[src/rtl/mul_disp_pkg.sv]
// Shared definitions for the multiplier dispatcher.
// Holds operand/result/tag widths, the FSM state encoding and the FIFO entry
// width. The entry width grows by the tag width when MUL_DISP_TAG_EN is defined.
package mul_disp_pkg;
  localparam int OP_W  = 64;
  localparam int RES_W = 128;
  localparam int TAG_W = 4;

  localparam logic [1:0] ST_IDLE  = 2'd0;
  localparam logic [1:0] ST_START = 2'd1;
  localparam logic [1:0] ST_WAIT  = 2'd2;
  localparam logic [1:0] ST_CLEAR = 2'd3;

  typedef enum logic [1:0] {
    IDLE  = ST_IDLE,
    START = ST_START,
    WAIT  = ST_WAIT,
    CLEAR = ST_CLEAR
  } state_e;

`ifdef MUL_DISP_TAG_EN
  localparam int ENT_W = 2*OP_W + TAG_W;
`else
  localparam int ENT_W = 2*OP_W;
`endif
endpackage

[src/rtl/mul_dispatcher_if.sv]
// Handshake/bus bundle for mul_dispatcher.
// Groups the operand input side, the multiplier control side, the result
// output side and the busy flag. slave = dispatcher view, master = environment
// view (host, multiplier and result consumer). Tag signals exist only when
// MUL_DISP_TAG_EN is defined.
interface mul_dispatcher_if;
  import mul_disp_pkg::*;

  logic             in_valid;
  logic             in_ready;
  logic [OP_W-1:0]  in_multiplier;
  logic [OP_W-1:0]  in_multiplicand;
  logic [OP_W-1:0]  mul_multiplier;
  logic [OP_W-1:0]  mul_multiplicand;
  logic             mul_op_start;
  logic             mul_op_clear;
  logic             mul_op_done;
  logic [RES_W-1:0] mul_result;
  logic             out_valid;
  logic             out_ready;
  logic [RES_W-1:0] out_result;
  logic             busy;
`ifdef MUL_DISP_TAG_EN
  logic [TAG_W-1:0] in_tag;
  logic [TAG_W-1:0] out_tag;
`endif

  modport slave (
    input  in_valid, in_multiplier, in_multiplicand, mul_op_done, mul_result, out_ready,
    output in_ready, mul_multiplier, mul_multiplicand, mul_op_start, mul_op_clear,
           out_valid, out_result, busy
`ifdef MUL_DISP_TAG_EN
    , input in_tag, output out_tag
`endif
  );

  modport master (
    output in_valid, in_multiplier, in_multiplicand, mul_op_done, mul_result, out_ready,
    input  in_ready, mul_multiplier, mul_multiplicand, mul_op_start, mul_op_clear,
           out_valid, out_result, busy
`ifdef MUL_DISP_TAG_EN
    , output in_tag, input out_tag
`endif
  );
endinterface

[src/rtl/mul_disp_fifo.sv]
// Parameterised synchronous FIFO for operand entries.
// Ports: clk, reset (sync, active high), i_push/i_wdata (ignored when full),
// i_pop (ignored when empty), o_rdata (head, combinational from storage),
// o_full, o_empty. DEPTH must equal 2**AW so pointers wrap naturally.
module mul_disp_fifo #(
  parameter int DEPTH = 4,
  parameter int AW    = 2,
  parameter int W     = 128
) (
  input  logic         clk,
  input  logic         reset,
  input  logic         i_push,
  input  logic [W-1:0] i_wdata,
  input  logic         i_pop,
  output logic [W-1:0] o_rdata,
  output logic         o_full,
  output logic         o_empty
);
  logic [W-1:0]  r_mem [DEPTH];
  logic [AW-1:0] r_wr_ptr, r_rd_ptr;
  logic [AW:0]   r_count;
  logic          w_push, w_pop;

  assign o_full  = (r_count == (AW+1)'(DEPTH));
  assign o_empty = (r_count == '0);
  assign w_push  = i_push & ~o_full;
  assign w_pop   = i_pop & ~o_empty;
  assign o_rdata = r_mem[r_rd_ptr];

  always_ff @(posedge clk) begin
    if (w_push) r_mem[r_wr_ptr] <= i_wdata;
  end

  always_ff @(posedge clk) begin
    if (reset) begin
      r_wr_ptr <= '0;
      r_rd_ptr <= '0;
      r_count  <= '0;
    end else begin
      if (w_push) r_wr_ptr <= r_wr_ptr + 1'b1;
      if (w_pop)  r_rd_ptr <= r_rd_ptr + 1'b1;
      case ({w_push, w_pop})
        2'b10:   r_count <= r_count + 1'b1;
        2'b01:   r_count <= r_count - 1'b1;
        default: r_count <= r_count;
      endcase
    end
  end
endmodule

[src/rtl/mul_dispatcher.sv]
// Upstream feeder for the 64x64 sequential multiplier.
// Buffers operand pairs, runs one multiplier job at a time with the
// op_start (level) / op_clear (1-cycle pulse) protocol, captures the 128-bit
// product and presents it on a valid/ready output register.
// Ports: clk, reset (sync, active high), bus (mul_dispatcher_if.slave).
// Optional feature macro: MUL_DISP_TAG_EN adds a 4-bit tag carried per job.
module mul_dispatcher
  import mul_disp_pkg::*;
#(
  parameter int DEPTH = 4,
  parameter int AW    = 2
) (
  input logic             clk,
  input logic             reset,
  mul_dispatcher_if.slave bus
);
  state_e           r_state, w_state_nxt;
  logic             w_start, w_clear, w_pop, w_capture;
  logic             w_full, w_empty;
  logic [ENT_W-1:0] w_wdata, w_head;
  logic             r_out_valid;
  logic [RES_W-1:0] r_out_result;

`ifdef MUL_DISP_TAG_EN
  logic [TAG_W-1:0] r_out_tag;
  assign w_wdata     = {bus.in_tag, bus.in_multiplier, bus.in_multiplicand};
  assign bus.out_tag = r_out_tag;
`else
  assign w_wdata = {bus.in_multiplier, bus.in_multiplicand};
`endif

  mul_disp_fifo #(.DEPTH(DEPTH), .AW(AW), .W(ENT_W)) u_fifo (
    .clk     (clk),
    .reset   (reset),
    .i_push  (bus.in_valid),
    .i_wdata (w_wdata),
    .i_pop   (w_pop),
    .o_rdata (w_head),
    .o_full  (w_full),
    .o_empty (w_empty)
  );

  // Head stays put from START until the pop in CLEAR, so the multiplier
  // sees stable operands for the whole job.
  assign bus.mul_multiplier   = w_head[2*OP_W-1:OP_W];
  assign bus.mul_multiplicand = w_head[OP_W-1:0];
  assign bus.in_ready         = ~w_full;
  assign bus.mul_op_start     = w_start;
  assign bus.mul_op_clear     = w_clear;
  assign bus.out_valid        = r_out_valid;
  assign bus.out_result       = r_out_result;
  assign bus.busy             = (r_state != IDLE) | ~w_empty;

  always_ff @(posedge clk) begin
    if (reset) r_state <= IDLE;
    else       r_state <= w_state_nxt;
  end

  always_comb begin
    w_state_nxt = r_state;
    w_start     = 1'b0;
    w_clear     = 1'b0;
    w_pop       = 1'b0;
    w_capture   = 1'b0;
    case (r_state)
      IDLE:  if (!w_empty) w_state_nxt = START;
      START: begin
        w_start     = 1'b1;
        w_state_nxt = WAIT;
      end
      WAIT: begin
        w_start = 1'b1;
        // A register being drained this cycle counts as free: no bubble.
        // When stalled, the multiplier keeps the product until we clear it.
        if (bus.mul_op_done && (!r_out_valid || bus.out_ready)) begin
          w_capture   = 1'b1;
          w_state_nxt = CLEAR;
        end
      end
      CLEAR: begin
        w_clear     = 1'b1;
        w_pop       = 1'b1;
        w_state_nxt = IDLE;
      end
      default: w_state_nxt = IDLE;
    endcase
  end

  always_ff @(posedge clk) begin
    if (reset) begin
      r_out_valid  <= 1'b0;
      r_out_result <= '0;
`ifdef MUL_DISP_TAG_EN
      r_out_tag    <= '0;
`endif
    end else if (w_capture) begin
      r_out_valid  <= 1'b1;
      r_out_result <= bus.mul_result;
`ifdef MUL_DISP_TAG_EN
      r_out_tag    <= w_head[ENT_W-1 -: TAG_W];
`endif
    end else if (bus.out_ready) begin
      r_out_valid  <= 1'b0;
    end
  end
endmodule

[src/flat_wrapper.sv]
// flat-port wrapper written by rule: the top's interface ports become plain ports
module mul_dispatcher_flat import mul_disp_pkg::*;
#(
  parameter int DEPTH = 4,
  parameter int AW    = 2
)
  (clk, reset, bus_in_valid, bus_in_multiplier, bus_in_multiplicand, bus_mul_op_done, bus_mul_result, bus_out_ready, bus_in_ready, bus_mul_multiplier, bus_mul_multiplicand, bus_mul_op_start, bus_mul_op_clear, bus_out_valid, bus_out_result, bus_busy);
  mul_dispatcher_if bus_i ();
  input logic clk;
  input logic reset;
  input wire logic [$bits(bus_i.in_valid)-1:0] bus_in_valid;
  input wire logic [$bits(bus_i.in_multiplier)-1:0] bus_in_multiplier;
  input wire logic [$bits(bus_i.in_multiplicand)-1:0] bus_in_multiplicand;
  input wire logic [$bits(bus_i.mul_op_done)-1:0] bus_mul_op_done;
  input wire logic [$bits(bus_i.mul_result)-1:0] bus_mul_result;
  input wire logic [$bits(bus_i.out_ready)-1:0] bus_out_ready;
  output wire logic [$bits(bus_i.in_ready)-1:0] bus_in_ready;
  output wire logic [$bits(bus_i.mul_multiplier)-1:0] bus_mul_multiplier;
  output wire logic [$bits(bus_i.mul_multiplicand)-1:0] bus_mul_multiplicand;
  output wire logic [$bits(bus_i.mul_op_start)-1:0] bus_mul_op_start;
  output wire logic [$bits(bus_i.mul_op_clear)-1:0] bus_mul_op_clear;
  output wire logic [$bits(bus_i.out_valid)-1:0] bus_out_valid;
  output wire logic [$bits(bus_i.out_result)-1:0] bus_out_result;
  output wire logic [$bits(bus_i.busy)-1:0] bus_busy;
  assign bus_i.in_valid = bus_in_valid;
  assign bus_i.in_multiplier = bus_in_multiplier;
  assign bus_i.in_multiplicand = bus_in_multiplicand;
  assign bus_i.mul_op_done = bus_mul_op_done;
  assign bus_i.mul_result = bus_mul_result;
  assign bus_i.out_ready = bus_out_ready;
  assign bus_in_ready = bus_i.in_ready;
  assign bus_mul_multiplier = bus_i.mul_multiplier;
  assign bus_mul_multiplicand = bus_i.mul_multiplicand;
  assign bus_mul_op_start = bus_i.mul_op_start;
  assign bus_mul_op_clear = bus_i.mul_op_clear;
  assign bus_out_valid = bus_i.out_valid;
  assign bus_out_result = bus_i.out_result;
  assign bus_busy = bus_i.busy;
  mul_dispatcher #(.DEPTH(DEPTH), .AW(AW)) u_core (.clk(clk), .reset(reset), .bus(bus_i));
endmodule
[config.mk]
export PLATFORM = ihp-sg13g2
export DESIGN_NAME = mul_dispatcher_flat
export DESIGN_NICKNAME = d
export VERILOG_FILES = /design/src/rtl/mul_disp_pkg.sv /design/src/rtl/mul_dispatcher_if.sv /design/src/rtl/mul_disp_fifo.sv /design/src/rtl/mul_dispatcher.sv /design/src/flat_wrapper.sv
export SDC_FILE = /design/constraint.sdc
export NUM_CORES = 1
export LEC_CHECK = 0
export ABC_CLOCK_PERIOD_IN_PS = 1740
export BUFFER_PORTS_ARGS = -buffer_cell sg13g2_buf_2
export CAP_MARGIN = 10
export CORE_UTILIZATION = 51
export DETAILED_ROUTE_END_ITERATION = 8
export PLACE_DENSITY_LB_ADDON = 0.2
export SLEW_MARGIN = 0
export SYNTH_ARGS = -nofsm -noshare
export SYNTH_HDL_FRONTEND = slang
export SYNTH_SLANG_ARGS = --single-unit
[constraint.sdc]
create_clock -name clk -period 1.74 [get_ports clk]
set_input_delay 0.348 -clock clk [delete_from_list [all_inputs] [get_ports clk]]
set_output_delay 0.348 -clock clk [all_outputs]
set_load 0.03 [all_outputs]
==> results of run 1 <==
## area by class of cell
type | instances | share of cell area (%)
sequential | 652 | 47.71
multi-input combinational | 1073 | 26.45
timing repair buffer | 758 | 11.04
clock buffer | 113 | 7.656
tie | 652 | 7.068
inverter | 8 | 0.06504
clock inverter | 1 | 0.01626
## state kept, by name (all words and copies together), names as in the netlist, named ones only
| name | flops |
|---|---|
| u_core.u_fifo.r_mem | 512 |
| u_core.bus.out_result | 128 |
| u_core.u_fifo.r_count | 3 |
| u_core.r_state | 2 |
| u_core.u_fifo.r_rd_ptr | 2 |
| u_core.u_fifo.r_wr_ptr | 2 |
| u_core.bus.out_valid | 1 |
## cells in the mapped netlist
cell type,instances,area (um2)
nand4_1,1,10.89
buf_4,8,116.1
or4_1,1,14.52
nand2b_1,2,18.14
nor3_2,3,48.99
a21oi_1,130,1179
and2_1,2,18.14
buf_16,36,1633
dfrbpq_1,652,31940
a21oi_2,1,14.52
xnor2_1,3,43.55
nor3_1,1,9.072
o21ai_1,6,54.43
mux4_1,128,4877
nand2_1,259,1880
xor2_1,1,14.52
nand2b_2,1,14.52
buf_2,41,372.0
nor2_1,11,79.83
mux2_1,514,9326
inv_1,8,43.55
buf_1,29,210.5
nor2b_1,1,9.072
buf_8,28,660.4
nand3_1,3,27.22
a221oi_1,2,29.03
nand3b_1,1,12.70
and4_1,1,14.52
nor2_2,1,10.89
tiehi,1,7.258
## per-stage QoR
stage,cells,hold WS [ps]
2_1_floorplan,2527,293.3
3_3_place_gp,3140,283.9
3_5_place_dp,3140,288.4
4_1_cts,3254,117.3
5_1_grt,3257,100.6
6_report,3257,174.2
## worst paths after layout
check                                    startpoint                                endpoint  slack [ps]  cells after the start
max                                       flip-flop                  bus_mul_multiplier[33]         100                      5
min                              bus_mul_result[16]  u_core.bus.out_result[16]$_SDFFE_PP0P_         170                      3
max reg2reg   u_core.u_fifo.r_count[0]$_SDFFE_PP0P_    u_core.u_fifo.r_mem[3][95]$_DFFE_PP_         250                      7
min reg2reg  u_core.bus.out_result[96]$_SDFFE_PP0P_  u_core.bus.out_result[96]$_SDFFE_PP0P_         300                      2
## cells by family after synthesis
logic type | after synthesis | share of synthesized area [%]
DFF | 652 | 60.62
muxes | 642 | 26.96
buffers and inverters | 150 | 5.761
xor gates and xnor gates | 4 | 0.1102
other | 1 | 0.01377
and+or+nand+nor | 288 | 4.115
AOI/OAI and AO/OA | 139 | 2.424
## repair_timing
item | 4_1_cts | 5_1_grt
resized for setup | 27 | 26
gates cloned | 0 | 0
setup endpoints to repair | 94 | 64
setup buffers | 0 | 3
## power groups by stage
stage,sequential [W],clock (W),combinational [W]
2_1_floorplan,0.0263,0,0.00397
3_3_place_gp,0.0266,0,0.00528
3_5_place_dp,0.0268,0,0.00538
4_1_cts,0.0267,0.0141,0.00545
5_1_grt,0.0269,0.0146,0.00586
6_report,0.0266,0.0140,0.00543
## routing by layer
metal	track usage, %	wire [um]	vias up
Metal4	0.01328	1004	24
Metal2	23.59	51940	8248
Metal3	19.77	54630	182
Metal1	-	-	9507
Metal5	0.1968	711	-
## worst max-delay path, stage by stage (launching register included)
cell	delay (ps)
dfrbpq_1	200
buf_8	110
buf_8	120
buf_4	140
mux4_1	250
buf_2	130
==> metrics, run 1 <==
Initial DRT Pass Iterations 5; die area roughly 0.13 mm2; PortBufs roughly 520; I/O pins 522; DRT antenna net count 0; setup TNS 0 ps; TAP cells 0; drt via density between 5 and 6; Netlist Area Pre-Place approximately 0.053 mm2; clock sink count around 650; crit path capture type output pin; fmax between 0.6 and 0.7 GHz; initial antenna violation count 3; post-synth cell types 30; commonest non-fill, non-tap cell in the layout tiehi; FILL cells ~4500; status finished, violations left; CTS buffer count 99; Clk pin slew, worst setup/hold paths 30 ps; multi-input logic area between 0.015 and 0.02 mm2; Clock Power Share slightly above 30%; # DRC 0; Hold Path Class primary input to flip-flop; hold-fix buffers at CTS 0; Cell Int Power ~0.038 W; RSZ-0062 raised after global routing yes; Die Y roughly 360 um; grt ovf 0; nets@finish 3505; crit path DAT between 1000 and 1500 ps; TritonCTS clock tree done; Worst Setup Path Type flip-flop to output pin; Mean Syn Cell Area between 20 and 30 um2; commonest cells after routing, fill and taps aside tiehi (652), dfrbpq_1 (651), buf_2 (563); Fin. Hold Viols 0; Cells after Synth between 1500 and 2000; Max Slew Vio Count 0; Reg power frac around 58%; fin util about two thirds; Max Fanout on Critical Path 8; Setup WS pre-CTS between 100 and 150 ps; Seq/Total Area, Yosys between 60 and 70%; largest net degree at the start of global routing 17; Row Count 84; sw frac between 15 and 20%; max-fanout violation count 1; Tot Pwr 0.04605 W; DRT iter0 DRCs roughly 730; Worst Skew between 9 and 10 ps; slew margin rel. a little under 90%; slew at the pin with the worst max-slew slack roughly 290 ps; width of the die 356.4 um; Worst Setup Slack, final between 100 and 150 ps; initial core utilization around 52%; final period utilization 94.16%; clock root buffer buf_16; GP Congestion ~0.56; share of cells above drive strength 1 a little under a quarter; routed wire length between 100000 and 150000 um; vias post-DR ~18000; number of global-route vias before repair roughly 20000; Pleak ~2700 nW; Reg area 0.03194 mm2; global-route wire length before repair 157800 um; final setup violation count 0; PwrDens 687.8 mW/mm2; H-tree levels 4; Net Sw Power slightly above 0.008 W; startpoint types flip-flop; Max clock buf depth 3; # diodes 0; dpl cell area about 0.061 mm2; total core area approximately 0.1 mm2; synthesis-stage register bit count 652; crit path time final between 1500 and 2000 ps; Max Cap Viol 0; DP HPWL 86080 um; GRT Total Usage a little over a tenth; WP data required roughly 1400 ps; violated checks fanout limit; design area 0.06695 mm2; maximum VDD drop 0.009042 V; wire per inst 33.25 um; Logic pwr share 11.8%; warnings from Yosys 1; Layout Area Growth over Synthesis 27.07%; clock latency on the worst-skew pair about 350 ps
Note: power is estimated with default switching activity, not from simulation.
==> run 2, diff against run 1 <==
--- a/config.mk
+++ b/config.mk
@@ -11,7 +11,9 @@
 export CORE_UTILIZATION = 51
 export DETAILED_ROUTE_END_ITERATION = 8
 export PLACE_DENSITY_LB_ADDON = 0.2
-export SLEW_MARGIN = 0
+export REMOVE_ABC_BUFFERS = 1
+export SETUP_SLACK_MARGIN = 0.5
+export SLEW_MARGIN = 10
 export SYNTH_ARGS = -nofsm -noshare
 export SYNTH_HDL_FRONTEND = slang
 export SYNTH_SLANG_ARGS = --single-unit
==> run 2 against run 1 <==
Effect of this change:
- the run still ends with fanout limit unresolved
- global-route usage shrank 0.14 points
- first-iteration DRC count grew 1.4%
- combinational power grew 14%
- final cell count grew 3.0%
- hold slack gained 6.0 ps
- wire length grew 0.16%
- final area grew 7.3%
- register-to-register slack gained 180 ps
- critical path depth is the same
- clock-buffer cell count is the same
- largest cell class unchanged
- largest power group unchanged
==> metrics, run 2 (synthesis gave the netlist of run 1 again) <==
status finished, violations left; violated checks fanout limit; clock sink count 652; final setup violation count 0; nets@finish 3602; die area ~0.13 mm2; grt ovf 0; drt via density around 5.4; H-tree levels 4; GP Congestion roughly 0.68; global-route wire length before repair roughly 160000 um; wire per inst between 30 and 40 um; clock root buffer buf_16; DRT iter0 DRCs approximately 740; Max Fanout on Critical Path 8; vias post-DR roughly 18000; Row Count 84; Logic pwr share 13.2%; # diodes 0; DRT antenna net count 0; largest net degree at the start of global routing 17; CTS buffer count 99; CP max stage delay 290 ps; PortBufs roughly 520; total core area approximately 0.10 mm2; crit path capture type output pin; Cell Int Power 0.03842 W; Initial DRT Pass Iterations 4; sw frac between 10% and 20%; dpl cell area between 0.06 and 0.07 mm2; # DRC 0; I/O pins between 500 and 600; GRT Total Usage a little over a tenth; Die Y about 360 um; Metal4 wire length 1094 um; crit path DAT around 1300 ps; Placed Cells around 3100; design area ~0.072 mm2; Worst Skew just under 8 ps; commonest non-fill, non-tap cell in the layout tiehi; initial antenna violation count 0; WP data required around 1400 ps; DP HPWL between 80000 and 90000 um; Max Slew Vio Count 0; final period utilization 91.74%; setup TNS 0 ps; Top reg by flops u_core.u_fifo.r_mem; worst hold margin around 180 ps; slew at the pin with the worst max-slew slack ~210 ps; Reg power frac 56.9%; Metal2 WL approximately 51000 um; RSZ-0062 raised after global routing yes; FILL cells ~4100; Net Sw Power 0.008401 W; number of flip-flops in the largest register approximately 510; Tot Pwr 0.04683 W; max-fanout violation count 1; clock latency on the worst-skew pair around 340 ps; Clk pin slew, worst setup/hold paths 20 ps; commonest cells after routing, fill and taps aside tiehi (652), dfrbpq_1 (645), mux2_1 (514); startpoint types flip-flop; hold-fix buffers at CTS 0; crit path time final about 1600 ps; number of global-route vias before repair roughly 21000; routed wire length about 110000 um; Worst Setup Path Type flip-flop to output pin; slew margin rel. just over 90%; fmax around 0.63 GHz; CP max-delay cell mux4_1; Pleak about 2600 nW; Clock Power Share between 20% and 30%; maximum VDD drop between 0.009 and 0.01 V; DR WL Metal3 around 57000 um; Max Cap Viol 0; Layout Area Growth over Synthesis 36.30%; PwrDens around 650 mW/mm2; initial core utilization between 50% and 60%; TAP cells 0; worst-path cell chain buf_8 -> buf_8 -> buf_16 -> mux4_1 -> buf_8; Max clock buf depth 3; Max Used Layer Metal5; Layout Cells excl Fill between 3000 and 4000; Hold Path Class primary input to flip-flop; TritonCTS clock tree done; share of cells above drive strength 1 26.24%; Fin. Hold Viols 0; Most common cell on crit path buf_8; width of the die about 360 um
[run 2: cell count changes in the layout (fill, tap and decap cells not counted), sizes merged]
cell / before / now
buf: 871 / 968
[run 2: power by group through the flow]
| stage | logic (W) | registers (W) | clock network, W |
|---|---|---|---|
| 2_1_floorplan | 0.00424 | 0.0263 | 0 |
| 3_3_place_gp | 0.00526 | 0.0266 | 0 |
| 3_5_place_dp | 0.00537 | 0.0268 | 0 |
| 4_1_cts | 0.00569 | 0.0266 | 0.0141 |
| 5_1_grt | 0.00664 | 0.0269 | 0.0146 |
| 6_report | 0.00620 | 0.0266 | 0.0140 |
[run 2: repair_timing]
action / 4_1_cts / 5_1_grt
resized for setup: 229 / 291
setup endpoints to repair: 646 / 708
pin swaps: 6 / 10
setup buffers: 38 / 66
[run 2: through the flow]
| stage | util, % | setup slack, ps |
|---|---|---|
| after floorplan | - | -3356 |
| after global placement | 60.24 | 235.6 |
| after detailed placement | 60.25 | 171.3 |
| after CTS | 67.21 | 63.64 |
| after global routing | 70.44 | 39.25 |
| final | 70.44 | 143.7 |
[run 2: path summary, 6_finish.rpt]
| kind | from | depth (start not counted) | slack [ps] | end |
|---|---|---|---|---|
| setup / recovery | flip-flop | 5 | 140 | bus_mul_multiplier[27] |
| hold reg to reg | u_core.bus.out_result[70]$_SDFFE_PP0P_ | 2 | 300 | u_core.bus.out_result[70]$_SDFFE_PP0P_ |
| setup reg to reg | u_core.u_fifo.r_count[0]$_SDFFE_PP0P_ | 11 | 430 | u_core.u_fifo.r_mem[0][0]$_DFFE_PP_ |
| hold / removal | bus_mul_result[33] | 3 | 180 | u_core.bus.out_result[33]$_SDFFE_PP0P_ |
[run 2: worst max-delay path, delay by kind of cell, from the launching register on]
| kind | cells | cell delay, ps |
|---|---|---|
| buffers and inverters | 4 | 410 |
| muxes | 1 | 290 |
| DFF | 1 | 200 |
[run 2: final cells by class]
cell class	instances	area [um2]	share of cell area (%)
clock buffers	113	5126	7.137
clock inverters	1	10.89	0.01516
multi-input cells	1073	17740	24.70
inverters	8	45.36	0.06316
tie cells	652	4732	6.589
repair buffers	855	12210	17.00
flip-flops and latches	652	31950	44.49
[run 2: layer usage]
layer	up-vias	GRT usage (%)
Metal1	9726	-
Metal5	-	0
Metal4	2	0.07306
Metal2	8338	22.17
Metal3	168	20.56
